**config.mk**
```make
export PLATFORM = ihp-sg13g2
export DESIGN_NAME = dma_mmio_ctrl_flat
export DESIGN_NICKNAME = d
export VERILOG_FILES = /design/src/rtl/dma_mmio_ctrl_if.sv /design/src/rtl/dma_mmio_ctrl.sv /design/src/flat_wrapper.sv
export SDC_FILE = /design/constraint.sdc
export NUM_CORES = 1
export LEC_CHECK = 0
export BUFFER_PORTS_ARGS = -buffer_cell sg13g2_buf_2
export CORE_UTILIZATION = 53
export DETAILED_ROUTE_END_ITERATION = 10
export PLACE_DENSITY = 0.77
export SETUP_SLACK_MARGIN = 0.4
export SYNTH_ARGS = -nofsm -noshare
export SYNTH_HDL_FRONTEND = slang
export SYNTH_SLANG_ARGS = --single-unit
```
**constraint.sdc**
```tcl
create_clock -name clk -period 1.9 [get_ports clk]
set_clock_uncertainty 0.15 [all_clocks]
set_input_delay 0.19 -clock clk [delete_from_list [all_inputs] [get_ports clk]]
set_output_delay 0.19 -clock clk [all_outputs]
set_load 0.05 [all_outputs]
```
**src/rtl/dma_mmio_ctrl_if.sv**
```systemverilog
// ---------------------------------------------------------------------------
// dma_mmio_ctrl_if
// Bus bundle for the DMA controller. It carries two buses and the interrupt:
//   - MMIO responder bus (CPU -> DMA register window):
//       dma_mmio_req/we/addr/wdata in, dma_mmio_rdata/ready out
//   - Memory initiator bus (DMA -> memory):
//       dma_mem_req/we/addr/wdata out, dma_mem_rdata/ready in
//   - dma_irq: level interrupt out
// Modports:
//   slave  : the DMA controller's view (responds on MMIO, initiates on memory)
//   master : the surrounding system's view (CPU/interconnect plus memory)
// ---------------------------------------------------------------------------
interface dma_mmio_ctrl_if #(
    parameter int XLEN = 32
);
    logic            dma_mmio_req;
    logic            dma_mmio_we;
    logic [XLEN-1:0] dma_mmio_addr;
    logic [XLEN-1:0] dma_mmio_wdata;
    logic [XLEN-1:0] dma_mmio_rdata;
    logic            dma_mmio_ready;

    logic            dma_mem_req;
    logic            dma_mem_we;
    logic [XLEN-1:0] dma_mem_addr;
    logic [XLEN-1:0] dma_mem_wdata;
    logic [XLEN-1:0] dma_mem_rdata;
    logic            dma_mem_ready;

    logic            dma_irq;

    modport slave (
        input  dma_mmio_req, dma_mmio_we, dma_mmio_addr, dma_mmio_wdata,
        output dma_mmio_rdata, dma_mmio_ready,
        output dma_mem_req, dma_mem_we, dma_mem_addr, dma_mem_wdata,
        input  dma_mem_rdata, dma_mem_ready,
        output dma_irq
    );

    modport master (
        output dma_mmio_req, dma_mmio_we, dma_mmio_addr, dma_mmio_wdata,
        input  dma_mmio_rdata, dma_mmio_ready,
        input  dma_mem_req, dma_mem_we, dma_mem_addr, dma_mem_wdata,
        output dma_mem_rdata, dma_mem_ready,
        input  dma_irq
    );
endinterface

```
**src/rtl/dma_mmio_ctrl.sv**
```systemverilog
// ---------------------------------------------------------------------------
// dma_mmio_ctrl
// Word-by-word memory-to-memory DMA engine with an MMIO register window.
// Software programs SRC/DST/LEN, sets CTRL.START, then polls STATUS.DONE or
// waits for the interrupt.
//
// Ports:
//   clk    in   system clock
//   rst_n  in   asynchronous active-low reset
//   bus    dma_mmio_ctrl_if.slave
//            MMIO responder : dma_mmio_req/we/addr/wdata -> dma_mmio_rdata/ready
//            Mem initiator  : dma_mem_req/we/addr/wdata  <- dma_mem_rdata/ready
//            dma_irq        : level interrupt
//
// Register map (addr[4:2]):
//   0 SRC   1 DST   2 LEN (bytes)   3 CTRL {IE, START}   4 STATUS {DONE, BUSY}
//   5..7 read as zero, writes ignored.
//
// Build option:
//   DMA_IRQ_EN  when defined, CTRL.IE is implemented and
//               dma_irq = STATUS.DONE & CTRL.IE. When undefined, IE reads 0
//               and dma_irq is tied low.
// ---------------------------------------------------------------------------
module dma_mmio_ctrl #(
    parameter int XLEN  = 32,
    parameter int LEN_W = 16
) (
    input  logic            clk,
    input  logic            rst_n,
    dma_mmio_ctrl_if.slave  bus
);

    typedef enum logic [2:0] {
        S_IDLE,
        S_RD,
        S_RD2WR,
        S_WR,
        S_WR2RD,
        S_DONE
    } state_t;

    state_t           r_state;
    state_t           w_state_next;

    logic [XLEN-1:0]  r_src;
    logic [XLEN-1:0]  r_dst;
    logic [LEN_W-1:0] r_len;
    logic             r_done;
    logic             r_mmio_ready;

    logic [XLEN-1:0]  r_cur_src;
    logic [XLEN-1:0]  r_cur_dst;
    logic [LEN_W-1:0] r_remaining;
    logic [XLEN-1:0]  r_buf;

    logic             w_ie;
    logic             w_busy;
    logic             w_wr_en;
    logic             w_start;
    logic [2:0]       w_sel;
    logic [XLEN-1:0]  w_rd_val;
    logic [LEN_W-1:0] w_remaining_dec;

    logic             w_mem_req;
    logic             w_mem_we;
    logic [XLEN-1:0]  w_mem_addr;
    logic [XLEN-1:0]  w_mem_wdata;

    logic             w_unused_ok;

    assign w_busy          = (r_state != S_IDLE);
    assign w_sel           = bus.dma_mmio_addr[4:2];
    // A write takes effect in the single cycle the ready pulse is high.
    assign w_wr_en         = r_mmio_ready & bus.dma_mmio_req & bus.dma_mmio_we;
    assign w_start         = w_wr_en & (w_sel == 3'd3) & bus.dma_mmio_wdata[0] & ~w_busy;
    assign w_remaining_dec = r_remaining - LEN_W'(4);

    assign w_unused_ok = &{1'b0, bus.dma_mmio_addr[XLEN-1:5], bus.dma_mmio_addr[1:0]};

    // MMIO handshake: ready pulses the cycle after req is seen, and the
    // self-masking term forces at least one idle cycle between accesses.
    always_ff @(posedge clk or negedge rst_n) begin
        if (!rst_n) begin
            r_mmio_ready <= 1'b0;
        end else begin
            r_mmio_ready <= bus.dma_mmio_req & ~r_mmio_ready;
        end
    end

    // Transfer parameters are frozen while a copy is in flight so the
    // running transfer always uses what was programmed at START.
    always_ff @(posedge clk or negedge rst_n) begin
        if (!rst_n) begin
            r_src <= '0;
            r_dst <= '0;
            r_len <= '0;
        end else if (w_wr_en && !w_busy) begin
            case (w_sel)
                3'd0:    r_src <= {bus.dma_mmio_wdata[XLEN-1:2], 2'b00};
                3'd1:    r_dst <= {bus.dma_mmio_wdata[XLEN-1:2], 2'b00};
                3'd2:    r_len <= {bus.dma_mmio_wdata[LEN_W-1:2], 2'b00};
                default: ;
            endcase
        end
    end

`ifdef DMA_IRQ_EN
    logic r_ie;

    always_ff @(posedge clk or negedge rst_n) begin
        if (!rst_n) begin
            r_ie <= 1'b0;
        end else if (w_wr_en && (w_sel == 3'd3)) begin
            r_ie <= bus.dma_mmio_wdata[1];
        end
    end

    assign w_ie        = r_ie;
    assign bus.dma_irq = r_done & r_ie;
`else
    assign w_ie        = 1'b0;
    assign bus.dma_irq = 1'b0;
`endif

    // DONE is set by the FSM and cleared by writing 1; the set has priority
    // so a completion racing a software clear is never lost.
    always_ff @(posedge clk or negedge rst_n) begin
        if (!rst_n) begin
            r_done <= 1'b0;
        end else if (r_state == S_DONE) begin
            r_done <= 1'b1;
        end else if (w_wr_en && (w_sel == 3'd4) && bus.dma_mmio_wdata[1]) begin
            r_done <= 1'b0;
        end
    end

    // FSM state register plus the copy datapath (working pointers, byte
    // counter and the single-word holding buffer).
    always_ff @(posedge clk or negedge rst_n) begin
        if (!rst_n) begin
            r_state     <= S_IDLE;
            r_cur_src   <= '0;
            r_cur_dst   <= '0;
            r_remaining <= '0;
            r_buf       <= '0;
        end else begin
            r_state <= w_state_next;
            case (r_state)
                S_IDLE: begin
                    if (w_start) begin
                        r_cur_src   <= r_src;
                        r_cur_dst   <= r_dst;
                        r_remaining <= r_len;
                    end
                end
                S_RD: begin
                    if (bus.dma_mem_ready) begin
                        r_buf <= bus.dma_mem_rdata;
                    end
                end
                S_WR: begin
                    if (bus.dma_mem_ready) begin
                        r_cur_src   <= r_cur_src + XLEN'(4);
                        r_cur_dst   <= r_cur_dst + XLEN'(4);
                        r_remaining <= w_remaining_dec;
                    end
                end
                default: ;
            endcase
        end
    end

    // Next-state logic. The *2* states are the one-cycle request gaps
    // between consecutive memory transactions.
    always_comb begin
        w_state_next = r_state;
        case (r_state)
            S_IDLE: begin
                if (w_start) begin
                    w_state_next = (r_len == '0) ? S_DONE : S_RD;
                end
            end
            S_RD: begin
                if (bus.dma_mem_ready) begin
                    w_state_next = S_RD2WR;
                end
            end
            S_RD2WR: w_state_next = S_WR;
            S_WR: begin
                if (bus.dma_mem_ready) begin
                    w_state_next = (w_remaining_dec == '0) ? S_DONE : S_WR2RD;
                end
            end
            S_WR2RD: w_state_next = S_RD;
            S_DONE:  w_state_next = S_IDLE;
            default: w_state_next = S_IDLE;
        endcase
    end

    // Memory outputs decode purely from registered state, so they are stable
    // for the whole request and fall immediately on asynchronous reset.
    always_comb begin
        w_mem_req   = 1'b0;
        w_mem_we    = 1'b0;
        w_mem_addr  = '0;
        w_mem_wdata = '0;
        case (r_state)
            S_RD: begin
                w_mem_req  = 1'b1;
                w_mem_addr = r_cur_src;
            end
            S_WR: begin
                w_mem_req   = 1'b1;
                w_mem_we    = 1'b1;
                w_mem_addr  = r_cur_dst;
                w_mem_wdata = r_buf;
            end
            default: ;
        endcase
    end

    assign bus.dma_mem_req   = w_mem_req;
    assign bus.dma_mem_we    = w_mem_we;
    assign bus.dma_mem_addr  = w_mem_addr;
    assign bus.dma_mem_wdata = w_mem_wdata;

    // Register readback; START is a pulse and always reads 0.
    always_comb begin
        w_rd_val = '0;
        case (w_sel)
            3'd0:    w_rd_val = r_src;
            3'd1:    w_rd_val = r_dst;
            3'd2:    w_rd_val = XLEN'(r_len);
            3'd3:    w_rd_val = XLEN'({w_ie, 1'b0});
            3'd4:    w_rd_val = XLEN'({r_done, w_busy});
            default: w_rd_val = '0;
        endcase
    end

    assign bus.dma_mmio_ready = r_mmio_ready;
    assign bus.dma_mmio_rdata = r_mmio_ready ? w_rd_val : '0;

endmodule
```
**src/flat_wrapper.sv**
```systemverilog
// flat-port wrapper written by rule: the top's interface ports become plain ports
module dma_mmio_ctrl_flat 
#(
    parameter int XLEN  = 32,
    parameter int LEN_W = 16
)
  (clk, rst_n, bus_dma_mmio_req, bus_dma_mmio_we, bus_dma_mmio_addr, bus_dma_mmio_wdata, bus_dma_mmio_rdata, bus_dma_mmio_ready, bus_dma_mem_req, bus_dma_mem_we, bus_dma_mem_addr, bus_dma_mem_wdata, bus_dma_mem_rdata, bus_dma_mem_ready, bus_dma_irq);
  dma_mmio_ctrl_if #(.XLEN(XLEN)) bus_i ();
  input  logic clk;
  input  logic rst_n;
  input wire logic [$bits(bus_i.dma_mmio_req)-1:0] bus_dma_mmio_req;
  input wire logic [$bits(bus_i.dma_mmio_we)-1:0] bus_dma_mmio_we;
  input wire logic [$bits(bus_i.dma_mmio_addr)-1:0] bus_dma_mmio_addr;
  input wire logic [$bits(bus_i.dma_mmio_wdata)-1:0] bus_dma_mmio_wdata;
  output wire logic [$bits(bus_i.dma_mmio_rdata)-1:0] bus_dma_mmio_rdata;
  output wire logic [$bits(bus_i.dma_mmio_ready)-1:0] bus_dma_mmio_ready;
  output wire logic [$bits(bus_i.dma_mem_req)-1:0] bus_dma_mem_req;
  output wire logic [$bits(bus_i.dma_mem_we)-1:0] bus_dma_mem_we;
  output wire logic [$bits(bus_i.dma_mem_addr)-1:0] bus_dma_mem_addr;
  output wire logic [$bits(bus_i.dma_mem_wdata)-1:0] bus_dma_mem_wdata;
  input wire logic [$bits(bus_i.dma_mem_rdata)-1:0] bus_dma_mem_rdata;
  input wire logic [$bits(bus_i.dma_mem_ready)-1:0] bus_dma_mem_ready;
  output wire logic [$bits(bus_i.dma_irq)-1:0] bus_dma_irq;
  assign bus_i.dma_mmio_req = bus_dma_mmio_req;
  assign bus_i.dma_mmio_we = bus_dma_mmio_we;
  assign bus_i.dma_mmio_addr = bus_dma_mmio_addr;
  assign bus_i.dma_mmio_wdata = bus_dma_mmio_wdata;
  assign bus_dma_mmio_rdata = bus_i.dma_mmio_rdata;
  assign bus_dma_mmio_ready = bus_i.dma_mmio_ready;
  assign bus_dma_mem_req = bus_i.dma_mem_req;
  assign bus_dma_mem_we = bus_i.dma_mem_we;
  assign bus_dma_mem_addr = bus_i.dma_mem_addr;
  assign bus_dma_mem_wdata = bus_i.dma_mem_wdata;
  assign bus_i.dma_mem_rdata = bus_dma_mem_rdata;
  assign bus_i.dma_mem_ready = bus_dma_mem_ready;
  assign bus_dma_irq = bus_i.dma_irq;
  dma_mmio_ctrl #(.XLEN(XLEN), .LEN_W(LEN_W)) u_core (.clk(clk), .rst_n(rst_n), .bus(bus_i));
endmodule
```
==> run_results.csv, run 1 <==
group,metric,value,unit
placed_design,dpl.hpwl,34170,um
critical_path,crit_end,"bus_dma_mem_wdata[1]",
routing,routed_wl,63510,um
die,start_util,0.5409,
synthesis,synth_cell_types,31,
global_route,grt_pass1_vias,10430,
critical_path,cp_slowest_cell,"dfrbpq_2",
critical_path,regToRegSetupSlack,0.30,ns
routing,drt-pass1-iter-count,5,
synthesis,synth_compound_area_frac,0.1392,
synthesis,synth_mux_area_frac,0.1168,
die,die_w,223.4,um
timing,setup_tns,0,ns
synthesis,synthXorXnorAreaFrac,0.0007721,
critical_path,rr_endpoint,"u_core.r_cur_dst[30]$_DFFE_PN0P_",
layout,num_antenna_cells,0,
critical_path,path_max_fanout,7,
timing,hold_viol,0,
critical_path,worstReg2RegStart,"u_core.r_cur_dst[16]$_DFFE_PN0P_",
timing,setup_violations,0,
run_status,violations,"max-fanout violations",
die,fp.dieH,223.4,um
synthesis,ys_ff_latch,185,
die,taps,0,
routing,dr.first_iter.drc_count,1289,
clocking,cts_sinks,185,
routing,highest_layer,"Metal5",
die,num_rows,49,
routing,viasPerCell,7.503,
critical_path,crit_start,"u_core.r_state[2]$_DFFE_PN0P_",
timing,period_share,0.8530,
placed_design,place.gp.congestion,0.6182,
layout,fin_util,0.7859,
routing,wl_metal3,24180,um
routing,wl_metal2,29210,um
clocking,clockBufferDepth,3,
clocking,htreeDepth,5,
layout,num-fill-cells,1109,
timing,tightest_slew,0.3556,ns
timing,drv_slew,0,
critical_path,worst_path_most_repeated_cell,"buf_16",
synthesis,synth_flop_cell,"dfrbpq_1",
routing,wl_metal4,9852,um
synthesis,synth_cells,1132,
run,cap_violations,0,
critical_path,worstPathRequired,1.56,ns
clocking,path_clk_slew,0.04,ns
synthesis,ys_seq_area_frac,0.4821,
routing,wire_per_inst,39.89,um
layout,multiInputGateArea,8927,um2
timing,fmax,617.0,MHz
power,ir_drop,0.02249,V
global_route,grt_max_degree,17,
clocking,tritoncts,"built",
global_route,grt_overflow,0,
synthesis,yosys.area_share.simple,0.1933,
global_route,grt_use_total,0.1412,
power,leakagePower,805.7,nW
layout,final_cells,1592,
synthesis,synth_comb_area_leader,"simple AND/OR/NAND/NOR gates",
placed_design,port_buffers,168,
critical_path,cpPeakStageDelay,0.20,ns
critical_path,end_kind,"primary output",
layout,finalNetCount,1687,
routing,vias,11950,
timing,rsz0062_at_grt,"yes",
critical_path,crit_path_start_kind,"flip-flop",
worst_hold_path,hp-class,"in -> async",
routing,drc,0,
clocking,cts_made_buffers,49,
global_route,antenna_found_initial,0,
routing,antenna_left,0,
die,core-area,34760,um2
run_status,status,"complete, but fails checks",
global_route,grt_pass1_wl,81140,um
synthesis,ys_warn_count,1,
critical_path,crit_arrival,1.28,ns
critical_path,crit_chain,"nand3b_1, buf_2, inv_4, buf_16, buf_16, and2_2, buf_8",
layout,post-route-cell-area,27320,um2
die,num_io_pins,201,
power,power_density,744.9,nW/um2
critical_path,rr_worst_depth,7,
clocking,insertion_delay,0.39,ns
synthesis,postSynthAreaPerCell,16.61,um2
critical_path,critPathKind,"reg -> out",
placed_design,dp.cells,1370,
layout,seq_area,9097,um2
placed_design,placed_cell_area,20740,um2
clocking,clockRootBuffer,"buf_8",
layout,drive_gt1_frac,0.3090,
timing,finalCriticalPeriod,1.621,ns
timing,drv_fanout,1,
layout,area_growth,45.31,%
die,dieArea,49890,um2
timing,slew_headroom,0.8582,
synthesis,syn_area,18800,um2
## worst min path at each step
| stage | to | slack (ns) | cells after the start |
|---|---|---|---|
| floorplan | u_core.r_remaining[13]$_DFFE_PN0P_ | 0.12 | 2 |
| detailed placement | u_core.bus.dma_mmio_ready$_DFF_PN0_ | 0.13 | 1 |
| finish | u_core.r_buf[23]$_DFFE_PN0P_ | 0.08 | 2 |
| global route | u_core.r_buf[23]$_DFFE_PN0P_ | 0.04 | 2 |
| CTS | u_core.r_len[8]$_DFFE_PN0P_ | 0.03 | 5 |
| global placement | u_core.bus.dma_mmio_ready$_DFF_PN0_ | 0.11 | 1 |
## state kept, by name, summed over array words and instances, names as in the netlist
| signal | cells |
|---|---|
| u_core.r_done | 1 |
| u_core.r_cur_src | 30 |
| u_core.r_cur_dst | 30 |
| u_core.bus.dma_mmio_ready | 1 |
| u_core.r_len | 14 |
| u_core.r_buf | 32 |
| u_core.r_state | 3 |
| u_core.r_src | 30 |
| u_core.r_dst | 30 |
| u_core.r_remaining | 14 |
## cells in the final DEF (no fill, tap or decap), drive strengths merged
cell         synthesis  final
nor4                27     27
nor2                70     70
o21ai               98     98
or3                  2      2
mux2               121    121
nand3               51     51
nand2b              15     15
inv                 48     55
or4                  6      6
nand4               26     26
a21oi               75     75
and3                10     10
and4                 6      6
dlygate4sd3          0     66
dfrbpq             185    185
buf                112    497
or2                 15     15
xnor2                1      1
nand2               92     92
nor3                19     19
a221oi               8      8
and2                49     49
nand3b               5      5
a22oi               66     66
a21o                17     17
nor2b                7      7
tielo                1      3
## final cells by class
class	instances	area share
clock buffers	50	0.05532
tie cells	3	0.0007969
clock inverters	7	0.001395
inverters	48	0.01043
multi-input cells	786	0.3267
flip-flops and latches	185	0.3330
repair buffers	513	0.2723
## logic make-up (layout without fill, tap and decap cells)
group / after synthesis / count (layout)
buffers and inverters: 160 / 618
AND/OR/NAND/NOR: 400 / 400
XOR/XNOR: 1 / 1
other: 1 / 3
multiplexers: 121 / 121
AO/OA/AOI/OAI: 264 / 264
flip-flops: 185 / 185
## report_power, final
group	switching, mW	internal (mW)
Clock	1.41	2.52
Sequential	1.07	7.21
Combinational	4.23	3.91
## Yosys cell counts (6+ instances only)
library cell / n / area share
or4_1: 6 / 0.0046
a22oi_1: 66 / 0.038
nand3_1: 51 / 0.025
o21ai_1: 98 / 0.047
and2_1: 49 / 0.024
inv_1: 48 / 0.014
and3_1: 10 / 0.0068
nor4_1: 22 / 0.013
a21oi_1: 75 / 0.036
a21o_1: 17 / 0.011
or2_1: 15 / 0.0072
nand2b_1: 15 / 0.0072
a221oi_1: 8 / 0.0062
buf_1: 63 / 0.024
mux2_1: 121 / 0.12
nor2b_1: 7 / 0.0034
nor2_1: 70 / 0.027
and4_1: 6 / 0.0046
dfrbpq_1: 185 / 0.48
nand2_1: 92 / 0.036
buf_4: 6 / 0.0046
buf_2: 38 / 0.018
nor3_1: 16 / 0.0077
nand4_1: 26 / 0.015
## critical path, delay by kind of cell (launching register included)
family	cells	cell delay, ns
buffers and inverters	5	0.42
DFF	1	0.20
and+or+nand+nor	2	0.27
## metal layers
layer   vias up  track usage
Metal1     5086            -
Metal2     5676       0.3570
Metal3     1151       0.2017
Metal4       32      0.02636
Metal5        -            0
## metrics by stage
step	worst slack, ns	hold WS, ns	power [mW]
3_5_place_dp	0.1051	0.1287	13.13
5_1_grt	0.2161	0.04388	20.95
6_report	0.2794	0.07741	20.35
2_1_floorplan	0.4101	0.1195	11.52
3_3_place_gp	0.1351	0.1108	12.99
4_1_cts	0.3123	0.02600	18.50
## repair_timing
action | in CTS | in global routing
pin swaps | 11 | 67
resized for setup | 274 | 240
setup buffers | 22 | 77
hold buffers | 66 | 0
gates cloned | 0 | 0
setup endpoints to repair | 220 | 231
hold endpoints to repair | 112 | 0
Power figures use the tool's default switching activity.
==> inputs of run 2 (changes only) <==
--- a/config.mk
+++ b/config.mk
@@ -6,9 +6,9 @@
 export NUM_CORES = 1
 export LEC_CHECK = 0
 export BUFFER_PORTS_ARGS = -buffer_cell sg13g2_buf_2
-export CORE_UTILIZATION = 53
+export CORE_UTILIZATION = 40
 export DETAILED_ROUTE_END_ITERATION = 10
-export PLACE_DENSITY = 0.77
+export PLACE_DENSITY = 0.61
 export SETUP_SLACK_MARGIN = 0.4
 export SYNTH_ARGS = -nofsm -noshare
 export SYNTH_HDL_FRONTEND = slang
==> run_results.csv, run 2 (synthesized netlist as in run 1, its figures left out) <==
group,metric,value,unit
critical_path,critPathKind,"reg -> reg",
global_route,grt_use_total,0.1017,
routing,dr.first_iter.drc_count,693,
critical_path,crit_chain,"nand3b_1, buf_1, buf_1, buf_1, buf_2, buf_8, nor2_2, or2_2, buf_8, buf_8, buf_16, o21ai_1, a22oi_1",
power,p_int,14.33,mW
power,power.share.combinational,0.423,
timing,hold_viol,0,
layout,num-fill-cells,2156,
die,die_w,251.8,um
timing,fmax,579.0,MHz
critical_path,rr_worst_depth,13,
global_route,grt_pass1_wl,74630,um
layout,top_register,"u_core.r_buf",
die,start_util,0.4103,
run_status,violations,"max-fanout violations",
run_status,status,"complete, but fails checks",
layout,post-route-cell-area,28500,um2
critical_path,worstPathRequired,1.99,ns
placed_design,port_buffers,168,
routing,vias,10300,
layout,area_growth,51.58,%
die,fp.dieH,251.8,um
global_route,grt_overflow,0,
critical_path,path_max_fanout,7,
routing,routed_wl,51600,um
critical_path,cp_top_family,"buffers and inverters",
power,clkPwrFrac,0.184,
timing,setup_violations,0,
routing,drt-pass1-iter-count,5,
global_route,grt_max_degree,17,
clocking,clockBufferDepth,3,
clocking,cts_made_buffers,49,
die,num_rows,56,
routing,wire_per_inst,32.39,um
layout,largest_reg_flops,32,
timing,drv_slew,0,
critical_path,regToRegSetupSlack,0.17,ns
critical_path,crit_arrival,1.82,ns
critical_path,crit_cells,13,
power,seqPwrFrac,0.393,
routing,drc,0,
layout,mostFrequentLayoutCells,"176 x dfrbpq_1, 168 x buf_8, 133 x buf_1",
layout,finalNetCount,1688,
timing,slew_headroom,0.8748,
timing,tightest_slew,0.3138,ns
routing,antenna_left,0,
clocking,clockRootBuffer,"buf_8",
power,ir_drop,0.009309,V
placed_design,dpl.hpwl,35210,um
critical_path,crit_path_start_kind,"flip-flop",
global_route,antenna_found_initial,0,
routing,viasPerCell,6.463,
run,cap_violations,0,
timing,period_share,0.9091,
layout,num_antenna_cells,0,
critical_path,cpPeakStageDelay,0.20,ns
clocking,insertion_delay,0.37,ns
placed_design,placed_cell_area,20910,um2
timing,finalCriticalPeriod,1.727,ns
die,core-area,45820,um2
critical_path,worst-path-buf-inv,8,
timing,setup_tns,0,ns
timing,rsz0062_at_grt,"yes",
power,netSwitchingFraction,0.3075,
power,leakagePower,1408,nW
placed_design,place.gp.congestion,0.5511,
clocking,tritoncts,"built",
layout,drive_gt1_frac,0.3271,
die,num_io_pins,201,
power,netSwitchingPower,6.364,mW
worst_hold_path,hp-class,"in -> async",
die,dieArea,63410,um2
die,taps,0,
critical_path,end_kind,"flip-flop",
layout,final_common_cell,"dfrbpq_1",
timing,drv_fanout,1,
clocking,htreeDepth,5,
critical_path,cp_slowest_cell,"dfrbpq_2",
power,power_density,726.2,nW/um2
clocking,path_clk_slew,0.03,ns
global_route,grt_pass1_vias,10350,
clocking,cts_sinks,185,
run 2: cell count changes in the layout (fill, tap and decap cells not counted), moves of 9 or more:
cell,previous run,this run
a21oi_1,40,27
a21oi_2,35,48
and2_1,34,48
and2_2,15,1
buf_16,31,56
buf_2,134,121
buf_4,34,19
buf_8,159,168
dfrbpq_1,166,176
dfrbpq_2,19,9
nand2_1,86,53
nand2_2,6,39
run 2: final timing paths:
path	startpoint	endpoint
worst max-delay path	u_core.r_state[0]$_DFFE_PN0P_	u_core.r_cur_src[20]$_DFFE_PN0P_
worst min-delay path	rst_n	u_core.r_dst[30]$_DFFE_PN0P_
worst max register to register	u_core.r_state[0]$_DFFE_PN0P_	u_core.r_cur_src[20]$_DFFE_PN0P_
worst min register to register	u_core.r_remaining[13]$_DFFE_PN0P_	u_core.r_remaining[13]$_DFFE_PN0P_
max in group asynchronous	rst_n	u_core.r_len[8]$_DFFE_PN0P_
min in group clk	bus_dma_mmio_addr[4]	u_core.r_len[8]$_DFFE_PN0P_
run 2: cell type report:
type / count / area [um2] / area share
flip-flops and latches: 185 / 9079 / 0.3186
repair buffers: 514 / 8424 / 0.2956
tie cells: 3 / 21.77 / 0.0007639
clock inverters: 7 / 38.10 / 0.001337
multi-input cells: 786 / 9123 / 0.3201
clock buffers: 50 / 1511 / 0.05303
inverters: 48 / 303.0 / 0.01063
run 2: worst register-to-register path: cells and delay by family, from the launching register on:
| kind | cells | stage delay (ns) |
|---|---|---|
| DFF | 1 | 0.20 |
| buffers and inverters | 8 | 0.68 |
| and+or+nand+nor | 3 | 0.41 |
| AOI/OAI and AO/OA | 2 | 0.18 |
run 2: layer usage:
metal	share of wire	global-route usage	vias to the layer above	routed length, um
Metal5	0.00081	0	-	42
Metal4	0.037	0.002330	4	1930
Metal3	0.44	0.1651	289	22590
Metal2	0.52	0.2472	4934	27030
Metal1	-	-	5069	-
run 2: power groups by stage:
stage                     Sequential [mW]  Clock, mW  Combinational [mW]
after CTS                            8.07       3.81                7.74
after floorplan                      7.65          0                3.86
after detailed placement             8.08          0                5.17
after global routing                 8.28       3.99                9.25
after global placement               8.08          0                5.10
final                                8.14       3.81                8.75
run 2: what timing repair did:
action	CTS	global route
setup endpoints to repair	197	227
pin swaps	75	62
hold endpoints to repair	112	0
resized for setup	392	183
setup buffers	51	42
hold buffers	67	0
run 2: metrics by stage:
stage                 util  cells  worst slack [ns]  power, mW  hold slack, ns
detailed placement  0.4564   1376            0.2048      13.25          0.1166
finish              0.6220   1593            0.1728      20.70         0.01315
floorplan                -   1134            0.4101      11.52          0.1195
CTS                 0.5846   1551            0.2924      19.62         0.01479
global route        0.6220   1593            0.1172      21.51        0.007207
global placement    0.4564   1376            0.2184      13.18          0.1111
==> inputs of run 3 (changes only) <==
--- a/config.mk
+++ b/config.mk
@@ -5,6 +5,7 @@
 export SDC_FILE = /design/constraint.sdc
 export NUM_CORES = 1
 export LEC_CHECK = 0
+export ABC_AREA = 1
 export BUFFER_PORTS_ARGS = -buffer_cell sg13g2_buf_2
 export CORE_UTILIZATION = 40
 export DETAILED_ROUTE_END_ITERATION = 10
==> run_results.csv, run 3 <==
group,metric,value,unit
global_route,grt_overflow,0,
clocking,tritoncts,"built",
placed_design,port_buffers,168,
timing,drv_fanout,1,
die,core-area,43710,um2
timing,setup_violations,34,
synthesis,yosysTopAreaCell,"dfrbpq_1",
clocking,path_clk_slew,0.03,ns
global_route,grt_pass1_vias,10660,
critical_path,path_max_fanout,2,
routing,wl_metal4,3473,um
critical_path,crit_arrival,2.39,ns
critical_path,end_kind,"flip-flop",
clocking,insertion_delay,0.38,ns
timing,setup_tns,-7.232,ns
die,start_util,0.4068,
clocking,cts_sinks,185,
timing,period_share,1.199,
synthesis,synth_cell_types,28,
routing,vias,10990,
die,taps,0,
critical_path,crit_path_start_kind,"flip-flop",
die,num_rows,55,
placed_design,dpl.hpwl,33650,um
power,ir_drop,0.02038,V
synthesis,synth_common_cells,"193 x o21ai_1, 185 x dfrbpq_1, 183 x nand2_1",
layout,top_register,"u_core.r_buf",
routing,viasPerCell,5.945,
timing,hold_viol,0,
critical_path,worst-path-buf-inv,13,
synthesis,ys_seq_area_frac,0.5097,
layout,area_growth,68.04,%
clocking,cts_made_buffers,49,
critical_path,cp_slowest_cell,"dfrbpq_1",
global_route,grt_use_total,0.1070,
placed_design,placed_cell_area,20670,um2
placed_design,dp_slack,-0.3095,ns
critical_path,rr_worst_depth,22,
synthesis,ys_ff_latch,185,
run_status,violations,"max-fanout violations, negative setup slack",
layout,mostFrequentLayoutCells,"241 x buf_1, 193 x o21ai_1, 177 x dfrbpq_1",
routing,drt-pass1-iter-count,5,
layout,final_common_cell,"buf_1",
routing,wire_per_inst,28.90,um
timing,slew_headroom,0.8915,
layout,fin_util,0.6836,
synthesis,synth_flop_cell,"dfrbpq_1",
layout,drive_gt1_frac,0.3371,
power,p_total,17.94,mW
layout,largest_reg_flops,32,
timing,drv_slew,0,
layout,num_antenna_cells,0,
critical_path,cpPeakStageDelay,0.19,ns
run,cap_violations,0,
routing,wl_metal2,28320,um
placed_design,place.gp.congestion,0.5507,
clocking,htreeDepth,5,
run_status,status,"complete, but fails checks",
timing,rsz0062_at_grt,"yes",
worst_hold_path,hold_depth,6,
timing,final.setup.worst_slack,-0.3777,ns
routing,drc,0,
global_route,grt_pass1_wl,75540,um
critical_path,cp_top_family,"buffers and inverters",
die,die_w,245.8,um
routing,routed_wl,53410,um
clocking,clockBufferDepth,3,
synthesis,synth_cells,1173,
synthesis,syn_area,17780,um2
die,fp.dieH,245.8,um
die,dieArea,60440,um2
synthesis,synth_top_area_frac,0.5097,
critical_path,worst_path_most_repeated_cell,"buf_2",
clocking,clockRootBuffer,"buf_8",
critical_path,critPathKind,"reg -> reg",
timing,finalCriticalPeriod,2.278,ns
routing,wl_metal3,21570,um
timing,fmax,439.0,MHz
power,power_density,600.6,nW/um2
synthesis,synth.most_common_cell,"o21ai_1",
routing,antenna_left,0,
layout,finalNetCount,1943,
die,num_io_pins,201,
timing,tightest_slew,0.2721,ns
global_route,antenna_found_initial,0,
power,leakagePower,1203,nW
synthesis,ys_warn_count,1,
critical_path,crit_cells,22,
critical_path,worstPathRequired,2.01,ns
global_route,grt_max_degree,17,
worst_hold_path,hp-class,"in -> reg",
synthesis,synthTopCellsByArea,"dfrbpq_1 51%, o21ai_1 9.8%, nand2_1 7.5%, inv_1 3.7%, mux2_1 3.4%",
routing,dr.first_iter.drc_count,753,
critical_path,crit_chain,"nand3_1, nor3_2, nand2_2, nor3_2, buf_1, nand2_2, nor2_2, buf_1, buf_1, buf_1, buf_1, buf_2, buf_2, buf_2, buf_2, buf_2, buf_2, buf_2, buf_2, xnor2_1, a21oi_1, a21o_1",
layout,post-route-cell-area,29880,um2
synthesis,postSynthAreaPerCell,15.16,um2
==> run 3: changes by cell type in the layout (fill, tap and decap cells not counted), moves of 27 or more <==
cell / change
nand2_1: +89
inv_1: +65
nor2b_2: +34
nand3_1: -29
buf_2: +46
mux2_1: -88
buf_1: +108
and2_1: -47
o21ai_1: +95
a21oi_2: -27
==> run 3: kinds of logic after synthesis <==
logic type	share of synthesized area
DFF	0.5097
AOI/OAI and AO/OA	0.1848
buffers and inverters	0.07164
other	0.0004082
xor gates and xnor gates	0.02123
muxes	0.03368
and+or+nand+nor	0.1785
==> run 3: timing repair <==
item,CTS,global route
gates resized for setup,384,263
hold buffers,67,0
hold endpoints to repair,112,0
pin swaps,53,73
endpoints found under the setup margin,239,213
setup buffers,159,84
==> run 3: worst register-to-register path: cells and delay by family, from the launching register on <==
kind | cells | stage delay [ns]
buffers and inverters | 13 | 0.96
and+or+nand+nor | 6 | 0.61
DFF | 1 | 0.19
AOI/OAI and AO/OA | 2 | 0.19
xor gates and xnor gates | 1 | 0.09
==> run 3: metal layers <==
metal / GRT usage / up-vias / share of wire
Metal1: - / 5417 / -
Metal2: 0.2756 / 5081 / 0.53
Metal3: 0.1610 / 480 / 0.40
Metal5: 0 / - / 0.00084
Metal4: 0.004166 / 8 / 0.065
==> run 3: where the power goes <==
| part | internal [mW] | switching [mW] |
|---|---|---|
| Clock | 2.52 | 1.27 |
| Combinational | 3.50 | 2.96 |
| Sequential | 7.03 | 0.673 |
| Total | 13.0 | 4.91 |
==> run 3: final cells by class <==
cell class	count	area, um2
clock inverters	7	38.10
fillers	1935	13830
tie cells	3	21.77
flip-flops and latches	185	9077
multi-input cells	782	8016
clock buffers	50	1511
inverters	128	760.2
repair buffers	693	10450
==> run 3: final timing paths <==
kind	start	end	slack [ns]
max reg2reg	u_core.r_cur_dst[2]$_DFFE_PN0P_	u_core.r_cur_dst[14]$_DFFE_PN0P_	-0.38
min in group asynchronous	rst_n	u_core.r_src[16]$_DFFE_PN0P_	0.33
min reg2reg	u_core.r_len[10]$_DFFE_PN0P_	u_core.r_len[10]$_DFFE_PN0P_	0.14
max	u_core.r_cur_dst[2]$_DFFE_PN0P_	u_core.r_cur_dst[14]$_DFFE_PN0P_	-0.38
max in group asynchronous	rst_n	u_core.r_buf[12]$_DFFE_PN0P_	0.66
min	bus_dma_mmio_wdata[0]	u_core.r_state[2]$_DFFE_PN0P_	0.08
==> run 3: per-stage QoR <==
step	hold slack, ns	cells
6_report	0.07907	1848
3_3_place_gp	0.1206	1481
5_1_grt	0.07732	1848
3_5_place_dp	0.1292	1481
4_1_cts	0.04428	1764
2_1_floorplan	0.1177	1175
